### src/rtl/inv_share_ctrl.sv
// Two-port sequencer that time-shares one inverter bank, waits a settle interval, and returns a tagged result.
// Optional feature macro INV_NEG_EN adds r0_neg and a post-capture incrementer for two's complement on port 0.
module inv_share_ctrl #(
    parameter int WIDTH         = 32,
    parameter int SETTLE_CYCLES = 2
) (
    input  logic             clk,
    input  logic             rst_n,
    input  logic             r0_valid,
    input  logic [WIDTH-1:0] r0_data,
`ifdef INV_NEG_EN
    input  logic             r0_neg,
`endif
    output logic             r0_ready,
    input  logic             r1_valid,
    input  logic [WIDTH-1:0] r1_data,
    output logic             r1_ready,
    output logic [WIDTH-1:0] inv_in,
    input  logic [WIDTH-1:0] inv_out,
    output logic             res_valid,
    output logic [WIDTH-1:0] res_data,
    output logic             res_id,
    input  logic             res_ready,
    output logic             busy
);

    typedef enum logic [1:0] {
        IDLE   = 2'd0,
        SETTLE = 2'd1,
        RESP   = 2'd2
    } state_t;

    localparam logic [3:0] CNT_LAST = 4'(SETTLE_CYCLES - 1);

    state_t     state_r;
    state_t     next_state_s;
    logic [3:0] cnt_r;
    logic       id_r;
    logic       last_grant_r;
    logic       grant0_s;
    logic       grant1_s;
    logic       accept0_s;
    logic       accept1_s;
`ifdef INV_NEG_EN
    logic       neg_r;
`endif

    // Round-robin grant: contention goes to the port that was not served last.
    always_comb begin
        grant0_s = 1'b0;
        grant1_s = 1'b0;
        if (r0_valid && (!r1_valid || last_grant_r)) begin
            grant0_s = 1'b1;
        end else if (r1_valid) begin
            grant1_s = 1'b1;
        end else begin
            grant0_s = 1'b0;
            grant1_s = 1'b0;
        end
    end

    assign r0_ready  = (state_r == IDLE) && grant0_s;
    assign r1_ready  = (state_r == IDLE) && grant1_s;
    assign accept0_s = r0_ready && r0_valid;
    assign accept1_s = r1_ready && r1_valid;
    assign busy      = (state_r != IDLE);

    // Next-state logic for the accept / settle / respond sequence.
    always_comb begin
        next_state_s = state_r;
        case (state_r)
            IDLE: begin
                if (accept0_s || accept1_s) next_state_s = SETTLE;
                else                        next_state_s = IDLE;
            end
            SETTLE: begin
                if (cnt_r == CNT_LAST) next_state_s = RESP;
                else                   next_state_s = SETTLE;
            end
            RESP: begin
                if (res_ready) next_state_s = IDLE;
                else           next_state_s = RESP;
            end
            default: next_state_s = IDLE;
        endcase
    end

    // State register.
    always_ff @(posedge clk or negedge rst_n) begin
        if (!rst_n) state_r <= IDLE;
        else        state_r <= next_state_s;
    end

    // Operand latch, settle counter and result capture.
    always_ff @(posedge clk or negedge rst_n) begin
        if (!rst_n) begin
            inv_in       <= {WIDTH{1'b0}};
            id_r         <= 1'b0;
            last_grant_r <= 1'b1;
            cnt_r        <= 4'd0;
            res_valid    <= 1'b0;
            res_data     <= {WIDTH{1'b0}};
            res_id       <= 1'b0;
`ifdef INV_NEG_EN
            neg_r        <= 1'b0;
`endif
        end else begin
            case (state_r)
                IDLE: begin
                    cnt_r <= 4'd0;
                    if (accept0_s) begin
                        inv_in       <= r0_data;
                        id_r         <= 1'b0;
                        last_grant_r <= 1'b0;
`ifdef INV_NEG_EN
                        neg_r        <= r0_neg;
`endif
                    end else if (accept1_s) begin
                        inv_in       <= r1_data;
                        id_r         <= 1'b1;
                        last_grant_r <= 1'b1;
`ifdef INV_NEG_EN
                        neg_r        <= 1'b0;
`endif
                    end
                end
                SETTLE: begin
                    cnt_r <= cnt_r + 4'd1;
                    if (cnt_r == CNT_LAST) begin
`ifdef INV_NEG_EN
                        res_data <= inv_out + {{(WIDTH-1){1'b0}}, neg_r};
`else
                        res_data <= inv_out;
`endif
                        res_id    <= id_r;
                        res_valid <= 1'b1;
                    end
                end
                RESP: begin
                    if (res_ready) res_valid <= 1'b0;
                end
                default: begin
                    res_valid <= 1'b0;
                end
            endcase
        end
    end

endmodule

### config.mk
export PLATFORM = ihp-sg13g2
export DESIGN_NAME = inv_share_ctrl
export DESIGN_NICKNAME = d
export VERILOG_FILES = /design/src/rtl/inv_share_ctrl.sv
export SDC_FILE = /design/constraint.sdc
export NUM_CORES = 1
export LEC_CHECK = 0
export ABC_AREA = 1
export BUFFER_PORTS_ARGS = -buffer_cell sg13g2_buf_4
export CAP_MARGIN = 10
export CORE_ASPECT_RATIO = 1.2
export CORE_UTILIZATION = 50
export DETAILED_ROUTE_END_ITERATION = 12
export PLACE_DENSITY_LB_ADDON = 0.25
export SYNTH_ARGS = -nofsm -noshare
export SYNTH_HDL_FRONTEND = slang
export SYNTH_SLANG_ARGS = --single-unit
### constraint.sdc
create_clock -name clk -period 1.5 [get_ports clk]
set_clock_uncertainty 0.15 [all_clocks]
set_input_delay 0.15 -clock clk [delete_from_list [all_inputs] [get_ports clk]]
set_output_delay 0.15 -clock clk [all_outputs]
set_load 0.02 [all_outputs]
==> results of run 1 <==
logic make-up (layout without fill, tap and decap cells):
kind of cell | count (synthesis) | after routing | synth area share, %
AND/OR/NAND/NOR | 252 | 252 | 31.1
flip-flops | 74 | 74 | 51.4
buffers and inverters | 103 | 431 | 12.5
AO/OA/AOI/OAI | 38 | 38 | 4.94
stage by stage:
step | instance area, µm² | util (%) | instances | total power [mW] | setup WS (ns)
after floorplan | 7050 | - | 467 | 6.68 | 0.462
after global placement | 9500 | 68.4 | 666 | 8.14 | 0.236
after detailed placement | 9500 | 68.4 | 666 | 8.27 | 0.176
after CTS | 11600 | 83.6 | 793 | 9.82 | 0.0316
after global routing | 11600 | 83.8 | 795 | 10.4 | 0.00570
final | 11600 | 83.8 | 795 | 9.90 | 0.0968
repair_timing:
action / 4_1_cts / 5_1_grt
hold buffers: 101 / 0
endpoints found under the hold margin: 68 / 0
pin swaps: 1 / 1
resized for setup: 3 / 4
setup buffers: 3 / 2
endpoints found under the setup margin: 2 / 3
path summary, 6_finish.rpt:
| kind | endpoint | cells after the start |
|---|---|---|
| setup / recovery | r0_ready | 5 |
| hold / removal | id_r$_DFFE_PN0P_ | 6 |
| setup reg to reg | inv_in[2]$_DFFE_PN0P_ | 8 |
| hold reg to reg | res_id$_DFFE_PN0P_ | 2 |
| max in group asynchronous | res_data[1]$_DFFE_PN0P_ | 4 |
| min in group asynchronous | inv_in[27]$_DFFE_PN0P_ | 2 |
layer usage:
layer / track usage, % / share of wire [%]
Metal2: 33.1 / 56
Metal3: 15.5 / 38
Metal4: 0.508 / 5.3
Metal5: 0 / 0.0050
synthesized netlist by cell type, drive strengths merged:
| cell | n | share of area (%) |
|---|---|---|
| buf | 28 | 6.6 |
| nand3b | 1 | 0.18 |
| nor2 | 137 | 15 |
| nor2b | 2 | 0.31 |
| a21oi | 3 | 0.39 |
| nand2b | 1 | 0.13 |
| nand2 | 42 | 4.4 |
| dfrbpq | 74 | 51 |
| nor3 | 68 | 11 |
| inv | 75 | 5.9 |
| nand3 | 1 | 0.13 |
| a21o | 1 | 0.18 |
| o21ai | 34 | 4.4 |
flip-flops by register name, summed over array words and instances (netlist names):
name,count
cnt_r,4
id_r,1
inv_in,32
last_grant_r,1
res_data,32
res_id,1
res_valid,1
state_r,2
area by class of cell:
type	count	area (µm²)
inverter	75	415
multi-input combinational	290	2550
sequential	74	3630
clock buffer	17	392
timing repair buffer	333	4620
fill	445	2240
clock inverter	6	32.7
tightest hold or removal path, stage by stage:
cell and delay, ns:
buf_4 0.07, nand2_1 0.06, nand2_2 0.06, nor2b_2 0.05
buf_1 0.10, a21oi_1 0.05
power by group through the flow:
stage	clock, mW	sequential, mW	combinational (mW)
finish	1.34	4.48	4.09
floorplan	0	4.85	1.83
detailed placement	0	4.48	3.80
global route	1.44	4.55	4.46
CTS	1.36	4.46	4.01
global placement	0	4.46	3.69
==> metrics.yaml, run 1 <==
outcome: "complete, but fails checks"
violations: "fanout limit"
power_frac_clock_pct: 13.5
start_util_pct: 50.8
io_buffers: 169
grt_overflow: 0
setup_violations: 0
nets: 892
drt_iter0_drc: 255
cts_tree: "built"
worstSetupPathType: "reg2out"
grt_pass1_vias: 4319
synth-seq-area-share_pct: 51.4
grt_usage_pct: 11.8
leakage_nw: 281
postSynthAreaPerCell_um2: 15.1
period_share_pct: 93.5
dieWidth_um: 143
antenna_cells: 0
seq_power_share_pct: 45.2
crit_top_cell: "buf_4"
slew_headroom_pct: 91.1
drtAntennaViolNets: 0
crit_start: "state_r[1]$_DFF_PN0_"
slowest_delay_ns: 0.21
antenna_found_initial: 0
worstPathRequired_ns: 1.20
route.metal3.wl_um: 7670
max_cap_violations: 0
path_clk_slew_ns: 0.03
dpl.hpwl_um: 13200
ir_drop_uv: 12200
routed_via_density: 5.30
pin_count: 170
rsz0062_at_grt: "no"
wl_metal2_um: 11300
synth_fp_nets: 568
max_freq_ghz: 0.713
root_buffer: "buf_4"
slowest_stage: "dfrbpq_2"
holdCritPathClass: "in2reg"
cts_sinks: 74
grt_pass1_wl_um: 30700
area_growth_pct: 64.9
h-tree-depth: 4
firstDrtPassIters: 4
drc: 0
r2r-start: "state_r[1]$_DFF_PN0_"
hold_slack_ns: 0.114
die_h_um: 165
synth-seq-cells: 74
clk_latency_ns: 0.33
core_mm2: 0.0139
via_count: 4217
metal4_length_um: 1070
die-area_mm2: 0.0237
tightest_slew_ns: 0.223
reg2reg_setup_slack_ns: 0.16
sw_frac_of_total_pct: 31.2
synth_cells: 467
combPwrFrac_pct: 41.3
cp-start-kind: "register"
most-common-layout-cells: "174 x buf_4, 116 x nor2_1, 101 x dlygate4sd3_1"
drt_wl_total_um: 20000
synth_cell_types: 23
cts_buffers: 17
drv_fanout: 1
drive_gt1_share_pct: 31.1
hold_path_startpoint: "r1_valid"
final_common_cell: "buf_4"
taps: 0
gp_congestion: 0.549
cp_max_fo: 8
post-route-min-period_ns: 1.40
cp_cell_sequence: "nor2_2, nor2b_2, buf_8, buf_4, buf_4"
row_count: 34
grt_max_degree: 17
maxSlewViolCount: 0
clockBufferDepth: 2
avgRoutedWirePerCell_um: 25.2
end_kind: "primary output"
p_sw_mw: 3.09
powerDensity_mw_per_mm2: 851
netlist_area_mm2: 0.00705
cp_num_buf_inv: 3
arrival_ns: 1.10
intPower_mw: 6.81
ys_warn_count: 1
cp_top_family: "buffers and inverters"
hold_violations: 0
final.setup.tns_ns: 0
No activity file was read; power rests on OpenSTA's default activity.
==> run 2, diff against run 1 <==
--- a/config.mk
+++ b/config.mk
@@ -6,7 +6,7 @@
 export NUM_CORES = 1
 export LEC_CHECK = 0
 export ABC_AREA = 1
-export BUFFER_PORTS_ARGS = -buffer_cell sg13g2_buf_4
+export BUFFER_PORTS_ARGS = -buffer_cell sg13g2_buf_2
 export CAP_MARGIN = 10
 export CORE_ASPECT_RATIO = 1.2
 export CORE_UTILIZATION = 50
==> run 2 against run 1 <==
Compared with the run above: the run still ends with fanout limit unresolved; sequential share of layout area rose by 2.7 points; hold slack got worse by 0.024 ns; sequential power fell by 1%; register-to-register slack got worse by 0.02 ns; cell count rose by 0.13%; via count fell by 0.36%; total power fell by 5.0%; routed wire length fell by 2.1%; flip-flop and latch count did not move; largest cell class unchanged; largest power group unchanged.
==> metrics.yaml, run 2 (same netlist as run 1, synthesis figures left out) <==
rsz0062_at_grt: "no"
crit_start: "r0_valid"
core_mm2: 0.0139  # unchanged
powerDensity_mw_per_mm2: 879  # +3.3%
worstPathRequired_ns: 1.20  # about the same
antenna_found_initial: 0  # unchanged
firstDrtPassIters: 4  # unchanged
worstSetupPathType: "in2out"
final_common_cell: "buf_2"
routed_via_density: 5.28  # -0.48%
max_freq_ghz: 0.704  # -1.2%
drt_iter0_drc: 292  # +15%
grt-busiest-layer: "Metal2"
clk_latency_ns: 0.33  # about the same
pin_count: 170  # unchanged
grt_pass1_wl_um: 29400  # -4.4%
via_count: 4202  # -0.36%
row_count: 34  # unchanged
cts_sinks: 74  # unchanged
dieWidth_um: 143  # unchanged
most-common-layout-cells: "182 x buf_2, 116 x nor2_1, 100 x dlygate4sd3_1"
drtAntennaViolNets: 0  # unchanged
io_buffers: 169  # unchanged
gp_congestion: 0.554  # +1.0%
h-tree-depth: 4  # unchanged
die-area_mm2: 0.0237  # unchanged
period_share_pct: 94.7  # +1.1 points
violations: "fanout limit"
taps: 0  # unchanged
cp-start-kind: "primary input"
avgRoutedWirePerCell_um: 24.6  # -2.2%
grt_overflow: 0  # unchanged
post-route-min-period_ns: 1.42  # +0.0172 ns
max_cap_violations: 0  # unchanged
path_clk_slew_ns: 0.04  # about the same
nFillCells: 592  # +33%
setup_slack_ns: 0.0796  # -0.0172 ns
hold_violations: 0  # unchanged
drv_fanout: 1  # unchanged
maxSlewViolCount: 0  # unchanged
grt_usage_pct: 11.3  # -0.48 points
reg_top3: "inv_in x32, res_data x32, cnt_r x4"
start_util_pct: 50.8  # unchanged
slowest_stage: "dlygate4sd3_1"
leakage_nw: 297  # +5.8%
cp_max_fo: 8  # unchanged
grt_pass1_vias: 4234  # -2.0%
r2r-start: "state_r[1]$_DFF_PN0_"
grt_max_degree: 17  # unchanged
slowest_delay_ns: 0.35  # +0.14 ns
slew_headroom_pct: 90.1  # -1.0 points
setup_violations: 0  # unchanged
antenna_cells: 0  # unchanged
drt_wl_total_um: 19600  # -2.1%
root_buffer: "buf_4"
cts_buffers: 17  # unchanged
area_growth_pct: 51.8
end_kind: "primary output"
drive_gt1_share_pct: 31.5  # +0.46 points
clockBufferDepth: 2  # unchanged
dp_slack_ns: 0.184  # +0.00763 ns
hold_path_startpoint: "r1_valid"
die_h_um: 165  # unchanged
nets: 893  # +0.11%
grtUsagemetal4_pct: 1.02  # +0.51 points
gr-usage-metal2_pct: 30.7  # -2.4 points
arrival_ns: 1.12  # +0.02 ns
dpl.hpwl_um: 12500  # -5.5%
final.setup.tns_ns: 0  # unchanged
tightest_slew_ns: 0.249  # +0.0256 ns
drc: 0  # unchanged
grt_util_metal3_pct: 15.3  # -0.20 points
crit_top_cell: "buf_2"
cp_cell_sequence: "dlygate4sd3_1, buf_2, nand2_2, nor2b_2, buf_4, buf_2, buf_2"
holdCritPathClass: "in2reg"
cts_tree: "built"
ir_drop_uv: 13000  # +6.7%
outcome: "complete, but fails checks"
run 2: changes by cell type in the layout (fill, tap and decap cells not counted):
cell | before | now
buf_1 | 50 | 49
dlygate4sd3_1 | 101 | 100
nor3_1 | 48 | 47
buf_2 | 8 | 182
nor3_2 | 20 | 21
buf_4 | 174 | 4
buf_8 | 17 | 16
run 2: where the power goes:
part | total [mW] | internal [mW] | switching, mW
combinational | 3.64 | 1.52 | 2.11
clock | 1.34 | 0.814 | 0.525
sequential | 4.43 | 4.06 | 0.375
total | 9.41 | 6.39 | 3.02
run 2: layout make-up:
class / instances / area, µm² / share of cell area [%]
flip-flops and latches: 74 / 3630 / 33.9
clock inverters: 6 / 32.7 / 0.305
inverters: 75 / 415 / 3.88
clock buffers: 17 / 392 / 3.66
multi-input cells: 290 / 2560 / 23.9
repair buffers: 334 / 3680 / 34.4
run 2: worst paths after layout:
kind | endpoint | slack, ns | cells past startpoint
setup / recovery | r0_ready | 0.08 | 7
hold / removal | inv_in[30]$_DFFE_PN0P_ | 0.09 | 6
setup reg to reg | inv_in[25]$_DFFE_PN0P_ | 0.14 | 7
hold reg to reg | res_data[23]$_DFFE_PN0P_ | 0.14 | 2
max in group asynchronous | state_r[1]$_DFF_PN0_ | 0.49 | 4
min in group asynchronous | inv_in[15]$_DFFE_PN0P_ | 0.25 | 2
run 2: metal layers:
layer,vias to the layer above,wire length (µm),part of all wire (%)
Metal1,2152,-,-
Metal2,1878,10800,55
Metal3,172,7500,38
Metal4,0,1360,6.9
Metal5,-,0,0
run 2: repair_timing:
action                                  in CTS  in global routing
endpoints found under the hold margin       70                  0
hold buffers                               100                  0
setup buffers                                4                  0
resized for setup                            1                  7
endpoints found under the setup margin       2                  4
gates cloned                                 0                  0
pin swaps                                    1                  1
run 2: worst max-delay path: cells and delay by family:
| kind | cells | cell delay, ns |
|---|---|---|
| buffers and inverters | 5 | 0.75 |
| AND/OR/NAND/NOR | 2 | 0.22 |
run 2: stage by stage:
step / hold slack (ns) / power, mW / util (%) / instances / cell area (µm²)
6_report: 0.0898 / 9.41 / 77.1 / 796 / 10700
5_1_grt: 0.0885 / 9.89 / 77.1 / 796 / 10700
4_1_cts: 0.0564 / 9.33 / 77.0 / 796 / 10700
3_5_place_dp: 0.131 / 7.78 / 61.9 / 669 / 8590
3_3_place_gp: 0.128 / 7.68 / 61.9 / 669 / 8590
2_1_floorplan: 0.0810 / 6.68 / - / 467 / 7050
==> run 3, diff against run 2 <==
--- a/config.mk
+++ b/config.mk
@@ -11,6 +11,7 @@
 export CORE_ASPECT_RATIO = 1.2
 export CORE_UTILIZATION = 50
 export DETAILED_ROUTE_END_ITERATION = 12
+export GPL_TIMING_DRIVEN = 0
 export PLACE_DENSITY_LB_ADDON = 0.25
 export SYNTH_ARGS = -nofsm -noshare
 export SYNTH_HDL_FRONTEND = slang
==> run 3 against run 2 <==
Compared with the run above: core utilization up 3.5 points; global-route usage up 0.57 points; die area unchanged; non-clock buffer count up 20; first-iteration DRC count up 2.7%; fmax about the same; clock power about the same; critical endpoint is now r1_ready; register-to-register slack worse by 0.05 ns; critical path depth unchanged; cell count up 2.5%; largest cell class unchanged; sequential share of layout area down 1.4 points; the run ends with hold timing, fanout limit unresolved.
==> metrics.yaml, run 3 (same netlist as run 1, synthesis figures left out) <==
grt_pass1_wl_um: 31100  # +5.8%
cp_num_buf_inv: 4  # -1
final_area_mm2: 0.0112  # +4.5%
taps: 0  # unchanged
drv_fanout: 1  # unchanged
slew_headroom_pct: 88.9  # -1.2 points
routed_via_density: 5.38  # +2.0%
slowest_delay_ns: 0.20  # -0.15 ns
gp_congestion: 0.536  # -3.4%
drc: 0  # unchanged
violations: "hold timing, fanout limit"
firstDrtPassIters: 4  # unchanged
drt_iter0_drc: 300  # +2.7%
final_common_cell: "buf_2"
avgRoutedWirePerCell_um: 25.5  # +3.5%
path_depth: 7  # unchanged
die_h_um: 165  # unchanged
clk_latency_ns: 0.33  # about the same
antenna_found_initial: 0  # unchanged
reg_top3: "inv_in x32, res_data x32, cnt_r x4"
ff2ff_path_depth: 10  # +3
start_util_pct: 50.8  # unchanged
hold_path_depth: 5  # -1
drive_gt1_share_pct: 32.6  # +1.1 points
place_area_mm2: 0.00888  # +3.3%
hold_slack_ns: -0.0460  # -0.136 ns
cp_top_family: "buffers and inverters"
tightest_slew_ns: 0.278  # +0.0294 ns
nets: 913  # +2.2%
cts_buffers: 17  # unchanged
most-common-layout-cells: "174 x buf_2, 116 x nor2_1, 97 x dlygate4sd3_1"
io_buffers: 169  # unchanged
worstPathRequired_ns: 1.20  # about the same
via_count: 4392  # +4.5%
path_clk_slew_ns: 0.03  # about the same
setup_slack_ns: 0.0784  # -0.00118 ns
grt_overflow: 0  # unchanged
worstSetupPathType: "reg2out"
grt_max_degree: 17  # unchanged
setup_violations: 0  # unchanged
cp_cell_sequence: "nor2_2, nand2_2, buf_8, buf_16, buf_16, nor2b_2, buf_8"
cts_sinks: 74  # unchanged
root_buffer: "buf_4"
ir_drop_uv: 11200  # -14%
pin_count: 170  # unchanged
cts_tree: "built"
dieWidth_um: 143  # unchanged
grt_usage_pct: 11.9  # +0.57 points
nFillCells: 496  # -16%
leakage_nw: 290  # -2.5%
dp_slack_ns: -0.192  # -0.376 ns
grt_pass1_vias: 4400  # +3.9%
antenna_cells: 0  # unchanged
maxSlewViolCount: 0  # unchanged
period_share_pct: 94.8  # about the same
drt_wl_total_um: 20800  # +6.1%
holdCritPathClass: "in2reg"
power_mw: 9.91  # +5.3%
post-route-min-period_ns: 1.42  # +0.00118 ns
drtAntennaViolNets: 0  # unchanged
area_growth_pct: 58.6
arrival_ns: 1.12  # about the same
dpl.hpwl_um: 14000  # +12%
max_freq_ghz: 0.703  # about the same
die-area_mm2: 0.0237  # unchanged
row_count: 34  # unchanged
outcome: "complete, but fails checks"
core_mm2: 0.0139  # unchanged
cp-start-kind: "register"
hold_violations: 1  # +1
h-tree-depth: 4  # unchanged
slowest_stage: "dfrbpq_2"
clockBufferDepth: 2  # unchanged
powerDensity_mw_per_mm2: 886  # +0.76%
max_cap_violations: 0  # unchanged
end_kind: "primary output"
cp_max_fo: 8  # unchanged
[run 3: cell count changes in the layout (fill, tap and decap cells not counted), sizes merged]
cell / change
buf: +23
dlygate4sd3: -3
[run 3: worst min-delay path: stages]
cell and delay [ns]:
buf_2 0.06, nor2_1 0.06, nor2_1 0.04, nor2_1 0.06, nor2_1 0.04
[run 3: where the power goes]
group	internal (mW)	switching (mW)
registers	4.06	0.353
clock network	0.814	0.533
logic	1.87	2.28
total	6.74	3.16
[run 3: cell type report]
| cell class | count | area, µm² | share of cell area, % |
|---|---|---|---|
| sequential | 74 | 3630 | 32.4 |
| multi-input combinational | 290 | 2550 | 22.8 |
| buffer | 27 | 486 | 4.35 |
| timing repair buffer | 327 | 3680 | 32.9 |
| clock inverter | 6 | 32.7 | 0.292 |
| inverter | 75 | 415 | 3.71 |
| clock buffer | 17 | 392 | 3.50 |
[run 3: stage by stage]
| step | std cells | util (%) | setup TNS [ns] |
|---|---|---|---|
| CTS | 799 | 79.0 | -0.0345 |
| floorplan | 467 | - | 0 |
| finish | 816 | 80.6 | 0 |
| detailed placement | 676 | 64.0 | -2.18 |
| global placement | 636 | 61.9 | 0 |
| global route | 816 | 80.6 | -0.0115 |
[run 3: final timing paths]
path                                               end                   from  slack, ns
worst max-delay path                          r1_ready   state_r[1]$_DFF_PN0_       0.08
worst min-delay path            inv_in[27]$_DFFE_PN0P_            r1_data[27]      -0.05
worst max register to register  inv_in[26]$_DFFE_PN0P_   state_r[1]$_DFF_PN0_       0.09
worst min register to register   res_valid$_DFFE_PN0P_  res_valid$_DFFE_PN0P_       0.14
max in group asynchronous         cnt_r[2]$_DFFE_PN0P_                  rst_n       0.66
min in group asynchronous       inv_in[19]$_DFFE_PN0P_                  rst_n       0.18
[run 3: timing repair]
action                                 4_1_cts  5_1_grt
resized for setup                           12       15
setup endpoints to repair                   28       31
setup buffers                                2       19
pin swaps                                    2        4
endpoints found under the hold margin       66        0
hold buffers                                98        0
[run 3: layer usage]
| metal | global-route usage, % | up-vias | routed length, µm |
|---|---|---|---|
| Metal1 | - | 2190 | - |
| Metal2 | 32.5 | 2019 | 11700 |
| Metal3 | 16.1 | 183 | 7780 |
| Metal4 | 0.763 | 0 | 1330 |
| Metal5 | 0 | - | 0 |
